$ cat src/rtl/pipe_ctrl_pkg.sv
// Shared definitions for the pipelined control unit: opcodes, forwarding
// select encoding and the per-instruction control bundle.
package pipe_ctrl_pkg;

  // Opcode values as seen in the ID-stage opcode field
  localparam int unsigned OP_ADD = 32'd0;
  localparam int unsigned OP_SUB = 32'd1;
  localparam int unsigned OP_AND = 32'd2;
  localparam int unsigned OP_XOR = 32'd3;
  localparam int unsigned OP_COM = 32'd4;
  localparam int unsigned OP_MUL = 32'd5;
  localparam int unsigned OP_SLL = 32'd6;
  localparam int unsigned OP_SRL = 32'd7;
  localparam int unsigned OP_LW  = 32'd8;
  localparam int unsigned OP_SW  = 32'd9;
  localparam int unsigned OP_BEQ = 32'd10;

  // EX operand source select
  typedef enum logic [1:0] {
    FWD_RF  = 2'd0,
    FWD_MEM = 2'd1,
    FWD_WB  = 2'd2
  } fwd_e;

  // Control bundle; aluop is carried beside it because it is the opcode
  // itself and its width follows the module's OPW parameter.
  typedef struct packed {
    logic wen;
    logic alusrc;
    logic branch;
    logic memtoreg;
    logic dmem_read;
    logic dmem_write;
    logic regdst;
  } ctrl_t;

endpackage

$ cat src/rtl/pipe_ctrl_decode.sv
// Combinational opcode decoder: control bundle plus legal / src2-used flags.
module ctrl_decode
  import pipe_ctrl_pkg::*;
#(
  parameter int unsigned OPW = 4
) (
  input  logic [OPW-1:0] i_op,
  output ctrl_t          o_ctrl,
  output logic           o_legal,
  output logic           o_src2_used
);

  logic [31:0] w_op;
  assign w_op = 32'(i_op);

  // Opcode table; undefined opcodes yield an all-zero bundle and legal=0
  always_comb begin
    o_ctrl      = '0;
    o_legal     = 1'b1;
    o_src2_used = 1'b0;
    case (w_op)
      OP_ADD, OP_SUB, OP_AND, OP_XOR, OP_COM, OP_MUL: begin
        o_ctrl.wen      = 1'b1;
        o_ctrl.memtoreg = 1'b1;
        o_src2_used     = 1'b1;
      end
      OP_SLL, OP_SRL: begin
        o_ctrl.wen      = 1'b1;
        o_ctrl.alusrc   = 1'b1;
        o_ctrl.memtoreg = 1'b1;
      end
      OP_LW: begin
        o_ctrl.wen       = 1'b1;
        o_ctrl.alusrc    = 1'b1;
        o_ctrl.dmem_read = 1'b1;
      end
      OP_SW: begin
        o_ctrl.alusrc     = 1'b1;
        o_ctrl.dmem_write = 1'b1;
        o_ctrl.regdst     = 1'b1;
        o_src2_used       = 1'b1;
      end
      OP_BEQ: begin
        o_ctrl.branch = 1'b1;
        o_ctrl.regdst = 1'b1;
        o_src2_used   = 1'b1;
      end
      default: o_legal = 1'b0;
    endcase
  end

endmodule

$ cat src/rtl/pipe_ctrl.sv
// Pipelined control unit: decode, ID/EX-EX/MEM-MEM/WB control registers,
// load-use stall, taken-branch flush and EX operand forwarding.
module pipe_ctrl
  import pipe_ctrl_pkg::*;
#(
  parameter int unsigned OPW = 4,
  parameter int unsigned RAW = 4
) (
  input  logic           clk,
  input  logic           rst,
  input  logic           id_valid,
  input  logic [OPW-1:0] id_op,
  input  logic [RAW-1:0] id_src1,
  input  logic [RAW-1:0] id_src2,
  input  logic [RAW-1:0] id_dst,
  input  logic           ex_zero,
  output logic           stall,
  output logic           flush,
  output logic [OPW-1:0] ex_aluop,
  output logic           ex_alusrc,
  output logic           ex_regdst,
  output logic [1:0]     fwd_a,
  output logic [1:0]     fwd_b,
  output logic           mem_dmem_read,
  output logic           mem_dmem_write,
  output logic           wb_wen,
  output logic           wb_memtoreg,
  output logic [RAW-1:0] wb_dst,
  output logic           illegal
);

  ctrl_t          w_id_ctrl;
  logic           w_id_legal;
  logic           w_id_src2_used;

  // ID/EX register
  logic           r_ex_valid;
  ctrl_t          r_ex_ctrl;
  logic [OPW-1:0] r_ex_aluop;
  logic [RAW-1:0] r_ex_dst;
  logic [RAW-1:0] r_ex_src1;
  logic [RAW-1:0] r_ex_src2;

  // EX/MEM register (only the fields still needed downstream)
  logic           r_mem_valid;
  logic           r_mem_wen;
  logic           r_mem_memtoreg;
  logic           r_mem_dmem_read;
  logic           r_mem_dmem_write;
  logic [RAW-1:0] r_mem_dst;

  // MEM/WB register
  logic           r_wb_valid;
  logic           r_wb_wen;
  logic           r_wb_memtoreg;
  logic [RAW-1:0] r_wb_dst;

  logic           r_illegal;

  logic           w_ex_load;
  logic           w_src_hit;
  logic           w_stall;
  logic           w_flush;
  logic           w_bubble;

  ctrl_decode #(.OPW(OPW)) u_decode (
    .i_op        (id_op),
    .o_ctrl      (w_id_ctrl),
    .o_legal     (w_id_legal),
    .o_src2_used (w_id_src2_used)
  );

  // Hazard detection; flush wins over stall
  assign w_ex_load = r_ex_valid & r_ex_ctrl.dmem_read;
  assign w_src_hit = (r_ex_dst == id_src1) |
                     (w_id_src2_used & (r_ex_dst == id_src2));
  assign w_flush   = r_ex_valid & r_ex_ctrl.branch & ex_zero;
  assign w_stall   = w_ex_load & id_valid & w_id_legal & w_src_hit & ~w_flush;
  assign w_bubble  = ~id_valid | ~w_id_legal | w_stall | w_flush;

  assign stall = w_stall;
  assign flush = w_flush;

  // Forward select for EX src1; a load in EX/MEM (memtoreg=0) never forwards
  always_comb begin
    fwd_a = FWD_RF;
    if (r_ex_valid) begin
      if (r_mem_valid & r_mem_wen & r_mem_memtoreg & (r_mem_dst == r_ex_src1))
        fwd_a = FWD_MEM;
      else if (r_wb_valid & r_wb_wen & (r_wb_dst == r_ex_src1))
        fwd_a = FWD_WB;
    end
  end

  // Forward select for EX src2, same rules as src1
  always_comb begin
    fwd_b = FWD_RF;
    if (r_ex_valid) begin
      if (r_mem_valid & r_mem_wen & r_mem_memtoreg & (r_mem_dst == r_ex_src2))
        fwd_b = FWD_MEM;
      else if (r_wb_valid & r_wb_wen & (r_wb_dst == r_ex_src2))
        fwd_b = FWD_WB;
    end
  end

  // ID/EX: load decoded instruction, or a fully zeroed bubble
  always_ff @(posedge clk) begin
    if (rst || w_bubble) begin
      r_ex_valid <= 1'b0;
      r_ex_ctrl  <= '0;
      r_ex_aluop <= '0;
      r_ex_dst   <= '0;
      r_ex_src1  <= '0;
      r_ex_src2  <= '0;
    end else begin
      r_ex_valid <= 1'b1;
      r_ex_ctrl  <= w_id_ctrl;
      r_ex_aluop <= id_op;
      r_ex_dst   <= id_dst;
      r_ex_src1  <= id_src1;
      r_ex_src2  <= id_src2;
    end
  end

  // EX/MEM: always advances
  always_ff @(posedge clk) begin
    if (rst) begin
      r_mem_valid      <= 1'b0;
      r_mem_wen        <= 1'b0;
      r_mem_memtoreg   <= 1'b0;
      r_mem_dmem_read  <= 1'b0;
      r_mem_dmem_write <= 1'b0;
      r_mem_dst        <= '0;
    end else begin
      r_mem_valid      <= r_ex_valid;
      r_mem_wen        <= r_ex_ctrl.wen;
      r_mem_memtoreg   <= r_ex_ctrl.memtoreg;
      r_mem_dmem_read  <= r_ex_ctrl.dmem_read;
      r_mem_dmem_write <= r_ex_ctrl.dmem_write;
      r_mem_dst        <= r_ex_dst;
    end
  end

  // MEM/WB: always advances
  always_ff @(posedge clk) begin
    if (rst) begin
      r_wb_valid    <= 1'b0;
      r_wb_wen      <= 1'b0;
      r_wb_memtoreg <= 1'b0;
      r_wb_dst      <= '0;
    end else begin
      r_wb_valid    <= r_mem_valid;
      r_wb_wen      <= r_mem_wen;
      r_wb_memtoreg <= r_mem_memtoreg;
      r_wb_dst      <= r_mem_dst;
    end
  end

  // Sticky flag for any undefined opcode presented in ID
  always_ff @(posedge clk) begin
    if (rst) r_illegal <= 1'b0;
    else     r_illegal <= r_illegal | (id_valid & ~w_id_legal);
  end

  // Bubbles carry zero controls, so stage outputs come straight from the registers
  assign ex_aluop       = r_ex_aluop;
  assign ex_alusrc      = r_ex_ctrl.alusrc;
  assign ex_regdst      = r_ex_ctrl.regdst;
  assign mem_dmem_read  = r_mem_dmem_read;
  assign mem_dmem_write = r_mem_dmem_write;
  assign wb_wen         = r_wb_wen;
  assign wb_memtoreg    = r_wb_memtoreg;
  assign wb_dst         = r_wb_dst;
  assign illegal        = r_illegal;

endmodule

$ cat config.mk
export PLATFORM = asap7
export DESIGN_NAME = pipe_ctrl
export DESIGN_NICKNAME = d
export VERILOG_FILES = /design/src/rtl/pipe_ctrl_pkg.sv /design/src/rtl/pipe_ctrl_decode.sv /design/src/rtl/pipe_ctrl.sv
export SDC_FILE = /design/constraint.sdc
export NUM_CORES = 1
export LEC_CHECK = 0
export ABC_AREA = 0
export BUFFER_PORTS_ARGS = -buffer_cell BUFx2_ASAP7_75t_R
export CELL_PAD_IN_SITES_DETAIL_PLACEMENT = 1
export CELL_PAD_IN_SITES_GLOBAL_PLACEMENT = 1
export CORE_UTILIZATION = 40
export CORNER = TC
export CTS_BUF_LIST = BUFx8_ASAP7_75t_R
export DETAILED_ROUTE_END_ITERATION = 7
export GPL_TIMING_DRIVEN = 0
export HOLD_SLACK_MARGIN = 12.0
export MAX_ROUTING_LAYER = M5
export PLACE_DENSITY_LB_ADDON = 0.1
export SKIP_CTS_REPAIR_TIMING = 1
export SLEW_MARGIN = 30
export SYNTH_ARGS = -nofsm -noshare
export SYNTH_HDL_FRONTEND = slang
export SYNTH_SLANG_ARGS = --single-unit
$ cat constraint.sdc
# times in ps, capacitances in fF
create_clock -name clk -period 540 [get_ports clk]
set_input_delay 54 -clock clk [delete_from_list [all_inputs] [get_ports clk]]
set_output_delay 54 -clock clk [all_outputs]
set_load 2 [all_outputs]
# Word-level counts from Yosys, hierarchy flattened
# Cells that the tools add are included.
# Widths: inputs -> output; s select.
totals:
  regBits: 41
  latch_bits: 0
  ramBits: 0
  mem_bits_ro: 0
  inputBits: 20
  output_inout_bits: 21
  n_memories: 0
op_classes:
  add_sub_neg: 0
  n_mul: 0
  n_div: 0
  magnitude_cmp: 0
  n_eq_ne: 16
  n_shift: 0
  mux: 16
  bitwise_logic: 24
  reduce_logical: 8
ops:
  columns: ["operator", "n"]
  rows:
  - ["$logic_not 32->1", 1]
  - ["$eq 4x4->1", 6]
  - ["$and 1x1->1", 16]
  - ["$eq 4x3->1 const B", 4]
  - ["$reduce_or 8->1", 2]
  - ["$eq 4x4->1 const B", 3]
  - ["$mux 2", 6]
  - ["$reduce_or 11->1", 1]
  - ["$mux 1", 10]
  - ["$reduce_or 9->1", 1]
  - ["$eq 4x2->1 const B", 2]
  - ["$or 1x1->1", 5]
  - ["$eq 4x1->1 const B", 1]
  - ["$reduce_or 4->1", 1]
  - ["$not 1->1", 3]
  - ["$reduce_or 2->1", 1]
  - ["$logic_or 1x1->1", 1]

# Depth between registers and ports, before layout
# Gate-level depths: netlist of the first run.
depth:
  depth_word: 11
  ltp_mapped: 7

# Modules after synthesis
# A second synthesis of the first run with hierarchy kept.
unflattened:
  hier_cells: 176
  hier_area_um2: 25.617
modules_own_cells:
  columns: ["module", "instances", "cells_per_inst", "area_each_um2", "seq_area_each_um2"]
  rows:
  - ["pipe_ctrl", 1, 156, 23.853, 11.956]
  - ["ctrl_decode", 1, 20, 1.764, 0.000]

# Least setup slack after synthesis of the first run
# Ideal clock, no wire load.
synth_path:
  path_kind: "register to output"
  startpoint: "reg r_mem_dst[0]"
  endpoint: "out fwd_b[1]"
  t_arrival_ps: 201.1
  slack_ps: 284.9
  stages_incl_launch_ff: 5
  cell_sequence: "DFFHQNx1 XOR2x2 OR4x1 OR4x1 AND5x1"
synth_between:
  elab_chain_len: 4
synth_lines:
  columns: ["element", "line", "rtl"]
  rows:
  - ["from (decl)", "pipe_ctrl.sv:50", "logic [RAW-1:0] r_mem_dst;"]
  - ["from (signal assigned)", "pipe_ctrl.sv:140", "r_mem_dst <= r_ex_dst;"]
  - ["$eq 4x4->1", "pipe_ctrl.sv:99", "if (r_mem_valid & r_mem_wen & r_mem_memtoreg & (r_mem_dst == r_ex_src2))"]
  - ["$and 1x1->1", "pipe_ctrl.sv:99", null]
  - ["$mux 2", "pipe_ctrl.sv:99", null]
  - ["$mux 2", "pipe_ctrl.sv:98", "if (r_ex_valid) begin"]
  - ["to (decl)", "pipe_ctrl.sv:23", "output logic [1:0] fwd_b,"]
# Every way passes these cells.

# Worst setup path in the final report of the first run
layout_path:
  startpoint: "reg r_mem_dst[0]"
  endpoint: "out fwd_a[1]"
layout_between:
  elab_chain_len: 4
layout_lines:
  columns: ["element", "line", "rtl"]
  rows:
  - ["$eq 4x4->1", "pipe_ctrl.sv:88", "if (r_mem_valid & r_mem_wen & r_mem_memtoreg & (r_mem_dst == r_ex_src1))"]
  - ["$and 1x1->1", "pipe_ctrl.sv:88", null]
  - ["$mux 2", "pipe_ctrl.sv:88", null]
  - ["$mux 2", "pipe_ctrl.sv:87", "if (r_ex_valid) begin"]
  - ["to (decl)", "pipe_ctrl.sv:22", "output logic [1:0] fwd_a,"]
# Every way passes these cells.

==> reports/results.txt, run 1 <==
CTS Buffer Depth: 2
Layout area overhead: 22.7%
Kind of end point of the critical path: primary output
Pwr Density: 6000 nW/µm²
Synth top area cells: DFFHQNx1 (50%), XOR2x2 (11%), NOR2x1 (7.7%), AND2x2 (6.6%), XNOR2x2 (5.4%)
WS Path Type: register to primary output
Fmax: 3010 MHz
Yosys top cell area share: 0.499
Worst Setup Slack, final: 208 ps
Dpl cells: 256
Final std cells w/o fill: 264
Worst hold start: id_dst[3]
Initial drt markers: 22
Status: completed
Final period util: 0.615
Most frequent cell after synthesis: DFFHQNx1
First-pass GRT wire length: 653 µm
Leakage: 26.0 nW
Slowest-stage cell, CP: DFFHQNx1
Worst EP required: 486 ps
Setup TNS Final: 0 ps
Worst hold endpoint: r_ex_dst[3]
Critical path fanouts, max: 3
Antenna diode count: 0
Drt pass-1 iters: 4
Yosys Warn Count: 1
Clk Latency, worst-skew pair: 47 ps
Dominant synthesized flop cell: DFFHQNx1
Pre-CTS setup slack: 259 ps
Global placement routability congestion: 0.574
Core area: 58.0 µm²
Nets: 227
Max Slew Vio Count: 0
Worst vdd ir: 0.00143 V
CP Launch Type: register
CTS Sinks: 41
Reg2Reg Depth: 7
DRC: 0
Synth cell types: 21
Worst-path cell chain: XOR2x2 -> OR4x1 -> OR4x1 -> AND5x1 -> BUFx2
Power Total: 177 µW
Core Util, Final: 0.507
Vias per cell: 5.16
Cell Area, Synth: 24.0 µm²
Starting density of the core: 0.413
R2R Path End: r_ex_src2[0]
Die H: 9.74 µm
Full die area: 94.9 µm²
Min cycle time layout: 332 ps
R2R Setup Slk: 286 ps
R2r startpoint: r_ex_valid
Die X: 9.74 µm
Hold Crit Depth: 2
Hold Crit Class: input port to register
Share of cells above drive strength 1: 0.495
Clock transition at path regs: 15 ps
WL M2: 162 µm
Synth area leader: DFFHQNx1
Worst Skew: 2.08 ps
Drt total wl: 399 µm
Vias in the first global route: 1454
Critical path's most frequent cell: OR4x1
Top cells by count, synth: DFFHQNx1 (41), INVx1 (23), NOR2x1 (21)
GRT overflow: 0
Antenna viol nets, final: 0
Worst-Margin Slew: 58.6 ps
Critical Path AT: 278 ps
Sequential area share after synthesis: 0.499
Register bit total from synthesis: 41
M4 routed WL: 22 µm
Post-synth net total: 182
Max-cap violations: 0
RSZ-0062 raised after global routing: false
M3 WL: 196 µm
Syn Area/Cell: 0.148 µm²
Wirelength per Cell: 1.51 µm
Ys async rst share: 0
Hold Fails Final Rpt: 0
PortBufs: 38
Root Buffer: BUFx8
Ports: 41
Vias: 1361
Largest net degree at the start of global routing: 13
H-Tree Depth: 2
Num CTS Buffers: 5
Mapped Cells: 162
Post-detail-place hpwl: 329 µm
Row count: 28
Final setup viols: 0
Critical path's largest stage delay: 63 ps
Total track usage: 0.0713
Worst slew margin: 0.817
CTS tree: built
==> logic make-up after synthesis <==
group | synth area share
AO/OA/AOI/OAI | 0.0420
XOR/XNOR | 0.167
buffers and inverters | 0.0700
flip-flops | 0.499
AND/OR/NAND/NOR | 0.222
==> metrics by stage <==
stage	cell area [µm²]	hold slack, ps
floorplan	24.0	48.8
global placement	28.4	49.4
detailed placement	28.4	49.9
CTS	29.4	26.2
global route	29.4	25.0
finish	29.4	26.9
==> report_power, final <==
part	switching, mW	leakage, nW	internal [mW]
logic	0.00828	15.6	0.0115
clock network	0.0287	1.32	0.0328
registers	0.00190	9.08	0.0933
total	0.0389	26.0	0.138
==> per-layer routing <==
layer	global-route usage	share of wire	up-vias
M1	-	-	591
M2	0.108	0.41	690
M3	0.113	0.49	56
M4	0.0245	0.055	24
M5	0.0215	0.043	0
M6	-	0	0
M7	-	0	-
==> state kept, by name, indices dropped and copies added, names as in the netlist, 4 cells and up <==
| signal | count |
|---|---|
| r_ex_ctrl | 5 |
| wb_dst | 4 |
| r_mem_dst | 4 |
| r_ex_src1 | 4 |
| ex_aluop | 4 |
| r_ex_dst | 4 |
| r_ex_src2 | 4 |
==> placed cells by master, fill, tap and decap left out <==
master     n
DFFHQNx1  41
BUFx2     40
INVx1     24
NOR2x1    21
AND2x2    18
XOR2x2    17
XNOR2x2    8
AND3x1     6
BUFx8      5
OR4x1      4
OA21x2     4
BUFx6f     3
AND4x1     3
AND4x2     3
AND5x1     2
INVx2      2
BUFx3      1
OAI21x1    1
OA211x2    1
AOI21x1    1
AO21x1     1
AO221x2    1
OR3x1      1
==> layout make-up <==
| class | instances | area, µm² |
|---|---|---|
| fillers | 395 | 28.6 |
| flip-flops and latches | 41 | 12.0 |
| multi-input cells | 92 | 10.3 |
| plain buffers | 6 | 0.671 |
| clock buffers | 5 | 0.875 |
| repair buffers | 38 | 2.77 |
| well taps | 56 | 1.63 |
| clock inverters | 3 | 0.160 |
| inverters | 23 | 1.01 |
==> critical path: cells and delay by family (launching register included) <==
kind                      cells  cell delay (ps)
and+or+nand+nor               3              111
DFF                           1               63
xor gates and xnor gates      1               34
buffers and inverters         1               21
==> how the worst max path moves through the flow <==
stage / start / endpoint / slack [ps] / depth (start not counted)
6_report: r_mem_dst[0] / fwd_a[1] / 208 / 5
3_5_place_dp: r_mem_dst[0] / fwd_a[1] / 259 / 5
5_1_grt: r_mem_dst[0] / fwd_a[1] / 201 / 5
3_3_place_gp: r_mem_dst[0] / fwd_b[1] / 262 / 5
2_1_floorplan: r_mem_dst[0] / fwd_b[1] / 285 / 4
4_1_cts: r_mem_dst[0] / fwd_a[1] / 206 / 5
Power figures use the tool's default switching activity.
==> run 2, diff against run 1 <==
Settings changed: ABC_AREA 0 to 1.
Clock period 540 ps to 310 ps, I/O delays scaled along.
==> reports/results.txt, run 2 <==
Status: completed
Synth cell types: 22
Worst slew margin: 0.711
Clock transition at path regs: 17 ps
Final setup viols: 0
R2R Path End: r_ex_ctrl[6]
PortBufs: 39
Die X: 10.3 µm
Sequential area share after synthesis: 0.436
CTS Buffer Depth: 2
Die H: 10.3 µm
Layout area overhead: 25.8%
Total track usage: 0.0648
GRT overflow: 0
Area share of and/or/nand/nor cells after synthesis: 0.299
Vias per cell: 4.77
Min cycle time layout: 284 ps
Share of cells above drive strength 1: 0.481
Mapped Cells: 196
Vias: 1525
Final period util: 0.916
Fmax: 3520 MHz
Antenna diode count: 0
Clk Latency, worst-skew pair: 48 ps
M3 WL: 177 µm
Setup TNS Final: 0 ps
Syn Area/Cell: 0.140 µm²
Worst Skew: 2.65 ps
Root Buffer: BUFx8
Vias in the first global route: 1550
Worst Setup Slack, final: 26.1 ps
Area share of fa/ha/maj cells after synthesis: 0
Ys async rst share: 0
Dominant synthesized flop cell: DFFHQNx1
Hold Fails Final Rpt: 0
Worst hold start: id_op[2]
Compound-Gate Fraction of Synth Area: 0.0394
WS Path Type: register to primary output
Critical Path AT: 253 ps
Largest net degree at the start of global routing: 14
Worst vdd ir: 0.00327 V
Nets: 279
Top cells by count, synth: DFFHQNx1 (41), INVx1 (36), NOR2x1 (29)
Yosys Warn Count: 1
Reg with most FFs: r_ex_ctrl
XOR/XNOR Fraction of Synth Area: 0.129
Fill count: 462
Full die area: 106 µm²
Yosys top cell area share: 0.436
Antenna viol nets, final: 0
Num CTS Buffers: 5
Max-cap violations: 0
Max Slew Vio Count: 0
Critical path fanouts, max: 3
Commonest non-fill, non-tap cell in the layout: BUFx2
Core area: 66.5 µm²
Drt total wl: 406 µm
Global placement routability congestion: 0.536
Hold Crit Depth: 3
Worst-Margin Slew: 92.6 ps
Most frequent cell after synthesis: DFFHQNx1
Power Total: 333 µW
Initial drt markers: 7
Synth top area cells: DFFHQNx1 (44%), NOR2x2 (11%), XOR2x2 (9.4%), NOR2x1 (9.3%), INVx1 (5.7%)
First-pass GRT wire length: 667 µm
Pwr Density: 9660 nW/µm²
Combinational family with the most area after synthesis: simple AND/OR/NAND/NOR gates
CTS tree: built
M4 routed WL: 23 µm
Max reg flops: 5
Wirelength per Cell: 1.27 µm
Drt pass-1 iters: 2
Synth area leader: DFFHQNx1
Worst EP required: 279 ps
Pre-CTS setup slack: 20.6 ps
Post-detail-place hpwl: 332 µm
Row count: 30
R2r startpoint: r_ex_valid
Cell Area, Synth: 27.4 µm²
WL M2: 182 µm
Starting density of the core: 0.412
Kind of end point of the critical path: primary output
Most frequent cells in the layout: BUFx2 (57), DFFHQNx1 (41), INVx1 (36)
CTS Sinks: 41
Worst hold endpoint: ex_aluop[2]
Hold Crit Class: input port to register
DRC: 0
RSZ-0062 raised after global routing: false
R2R Setup Slk: 41 ps
H-Tree Depth: 2
Register bit total from synthesis: 41
CP Launch Type: register
Ports: 41
Reg2Reg Depth: 8
Leakage: 29.6 nW
Post-synth net total: 216
run 2: worst max-delay path by stage:
stage / to / from / slack (ps)
after floorplan: ex_aluop[1] / r_ex_valid / 44
after global placement: r_ex_ctrl[4] / r_ex_valid / 23
after detailed placement: r_ex_ctrl[4] / r_ex_valid / 21
after CTS: stall / r_ex_valid / 9
after global routing: stall / r_ex_valid / 14
final: stall / r_ex_valid / 26
run 2: logic make-up (layout without fill, tap and decap cells):
logic type	after synthesis	count (layout)
AO/OA/AOI/OAI	10	10
flip-flops	41	41
buffers and inverters	45	109
AND/OR/NAND/NOR	78	78
XOR/XNOR	22	22
run 2: final cells by class:
class,instances,area [µm²],share of cell area
multi-input combinational,110,12.8,0.371
inverter,40,1.84,0.0533
clock buffer,6,1.05,0.0305
clock inverter,2,0.160,0.00466
buffer,5,0.816,0.0237
timing repair buffer,56,4.10,0.119
sequential,41,12.0,0.347
tap,60,1.75,0.0508
run 2: metrics by stage:
step / utilization / instance area (µm²) / instances / hold slack, ps
floorplan: - / 27.4 / 196 / 27.1
global placement: 0.481 / 32.0 / 295 / 49.0
detailed placement: 0.481 / 32.0 / 295 / 49.6
CTS: 0.499 / 33.2 / 303 / 1.17
global route: 0.518 / 34.5 / 320 / 19.8
finish: 0.518 / 34.5 / 320 / 18.9
run 2: metal layers:
layer  share of wire  track usage  up-vias
M6                 0            -        0
M2              0.45        0.113      761
M1                 -            -      693
M4             0.057       0.0210       21
M3              0.44       0.0879       50
M7                 0            -        -
M5             0.054       0.0238        0
run 2: power by group:
part | internal [mW] | leakage (nW) | switching (mW) | total, mW
registers | 0.162 | 9.07 | 0.00327 | 0.165
logic | 0.0221 | 19.0 | 0.0219 | 0.0440
clock network | 0.0686 | 1.61 | 0.0553 | 0.124
run 2: critical path, cell delays in order, from the launching register on:
cell	delay (ps)
DFFHQNx1	60
INVx1	22
AND3x1	31
BUFx6f	19
NOR3x1	12
NAND2x1	20
NOR2x1	16
BUFx2	23
==> run 3, diff against run 2 <==
Settings changed: PLACE_DENSITY from default to 0.86, PLACE_DENSITY_LB_ADDON 0.1 to default.
==> reports/results.txt, run 3 (synthesized netlist as in run 2, its figures left out) <==
Status: completed
Worst EP required: 279 ps
Total area of sequential cells: 12.0 µm²
GRT overflow: 0
WS Path Type: register to primary output
Crit-path leading delay family: simple AND/OR/NAND/NOR gates
Max reg flops: 5
Final std cells w/o fill: 315
Layout area overhead: 23.9%
Most frequent cells in the layout: BUFx2 (54), DFFHQNx1 (41), INVx1 (36)
Vias in the first global route: 1647
DRC: 0
Row count: 30
Fmax: 3630 MHz
Core Util, Final: 0.511
PortBufs: 39
Die X: 10.3 µm
Pwr Density: 9260 nW/µm²
Critical path's largest stage delay: 53 ps
Hold Crit Class: input port to register
Final period util: 0.889
Num CTS Buffers: 5
Commonest non-fill, non-tap cell in the layout: BUFx2
Clock network fraction of total power: 0.334
P_int: 240 µW
Clk Latency, worst-skew pair: 47 ps
Power Total: 314 µW
CTS tree: built
Hold Fails Final Rpt: 0
Worst slew margin: 0.716
Full die area: 106 µm²
Final setup viols: 0
Dpl cells: 295
Starting density of the core: 0.412
Core area: 66.5 µm²
Vias: 1563
Cell count along the critical path: 7
Sw frac: 0.237
Switch Pwr: 74.7 µW
R2R Path End: r_ex_ctrl[4]
Drt pass-1 iters: 2
Root Buffer: BUFx8
Antenna diode count: 0
DP Area: 32.0 µm²
Leakage: 29.1 nW
Worst vdd ir: 0.00197 V
Pre-CTS setup slack: 22.3 ps
Hold_ws: 10.5 ps
CP Launch Type: register
Die H: 10.3 µm
Wirelength per Cell: 1.36 µm
Post-detail-place hpwl: 344 µm
Slowest-stage cell, CP: DFFHQNx1
R2r startpoint: r_ex_valid
Share of cells above drive strength 1: 0.471
H-Tree Depth: 2
Antenna viol nets, final: 0
Ports: 41
Critical path fanouts, max: 3
CP bufs+invs: 3
Min cycle time layout: 276 ps
First-pass GRT wire length: 697 µm
Register share of total power: 0.526
Kind of end point of the critical path: primary output
Largest net degree at the start of global routing: 12
Vias per cell: 4.96
Reg with most FFs: r_ex_ctrl
Clock transition at path regs: 15 ps
R2R Setup Slk: 50 ps
Total track usage: 0.0671
Worst Setup Slack, final: 34.4 ps
Fill count: 453
Worst Setup SP: r_ex_valid
Critical Path AT: 245 ps
Global placement routability congestion: 0.530
Max-cap violations: 0
Worst-Margin Slew: 90.8 ps
Max Slew Vio Count: 0
Setup TNS Final: 0 ps
Comb pwr share: 0.140
RSZ-0062 raised after global routing: false
Worst Skew: 2.16 ps
Fin area: 34.0 µm²
Multi-input gate area: 12.8 µm²
CTS Buffer Depth: 2
Initial drt markers: 9
Nets: 276
CTS Sinks: 41
Crit path capture: stall
Reg2Reg Depth: 8
Drt total wl: 428 µm
Worst-path cell chain: INVx1 -> AND3x1 -> BUFx6f -> NOR3x1 -> NAND2x1 -> NOR2x1 -> BUFx2
==> run 3: how the worst min path moves through the flow <==
stage / cells past startpoint / slack, ps / to / startpoint
after detailed placement: 1 / 50 / r_mem_memtoreg / r_ex_ctrl[3]
after CTS: 3 / 3 / r_ex_dst[3] / id_dst[3]
after floorplan: 1 / 27 / r_ex_ctrl[3] / id_op[3]
after global placement: 1 / 49 / r_mem_wen / r_ex_ctrl[6]
after global routing: 3 / 12 / r_ex_src2[2] / id_src2[2]
final: 2 / 10 / mem_dmem_read / rst
==> run 3: cell type report <==
type,count,share of cell area
clock buffers,5,0.0258
flip-flops and latches,41,0.352
inverters,40,0.0541
clock inverters,1,0.00172
well taps,60,0.0515
plain buffers,5,0.0240
repair buffers,53,0.114
multi-input cells,110,0.377
==> run 3: power by group through the flow <==
stage                     logic (mW)  clock network (mW)  registers [mW]
after floorplan               0.0314                   0           0.170
after global placement        0.0403                   0           0.171
after detailed placement      0.0410                   0           0.171
after CTS                     0.0412               0.107           0.166
after global routing          0.0462               0.110           0.166
final                         0.0439               0.105           0.166
==> run 3: per-layer routing <==
| layer | up-vias | share of wire | wire length (µm) | track usage |
|---|---|---|---|---|
| M1 | 685 | - | - | - |
| M5 | 0 | 0.077 | 33 | 0.0393 |
| M4 | 26 | 0.044 | 19 | 0.0165 |
| M7 | - | 0 | 0 | - |
| M3 | 58 | 0.50 | 214 | 0.103 |
| M2 | 794 | 0.37 | 160 | 0.0949 |
| M6 | 0 | 0 | 0 | - |
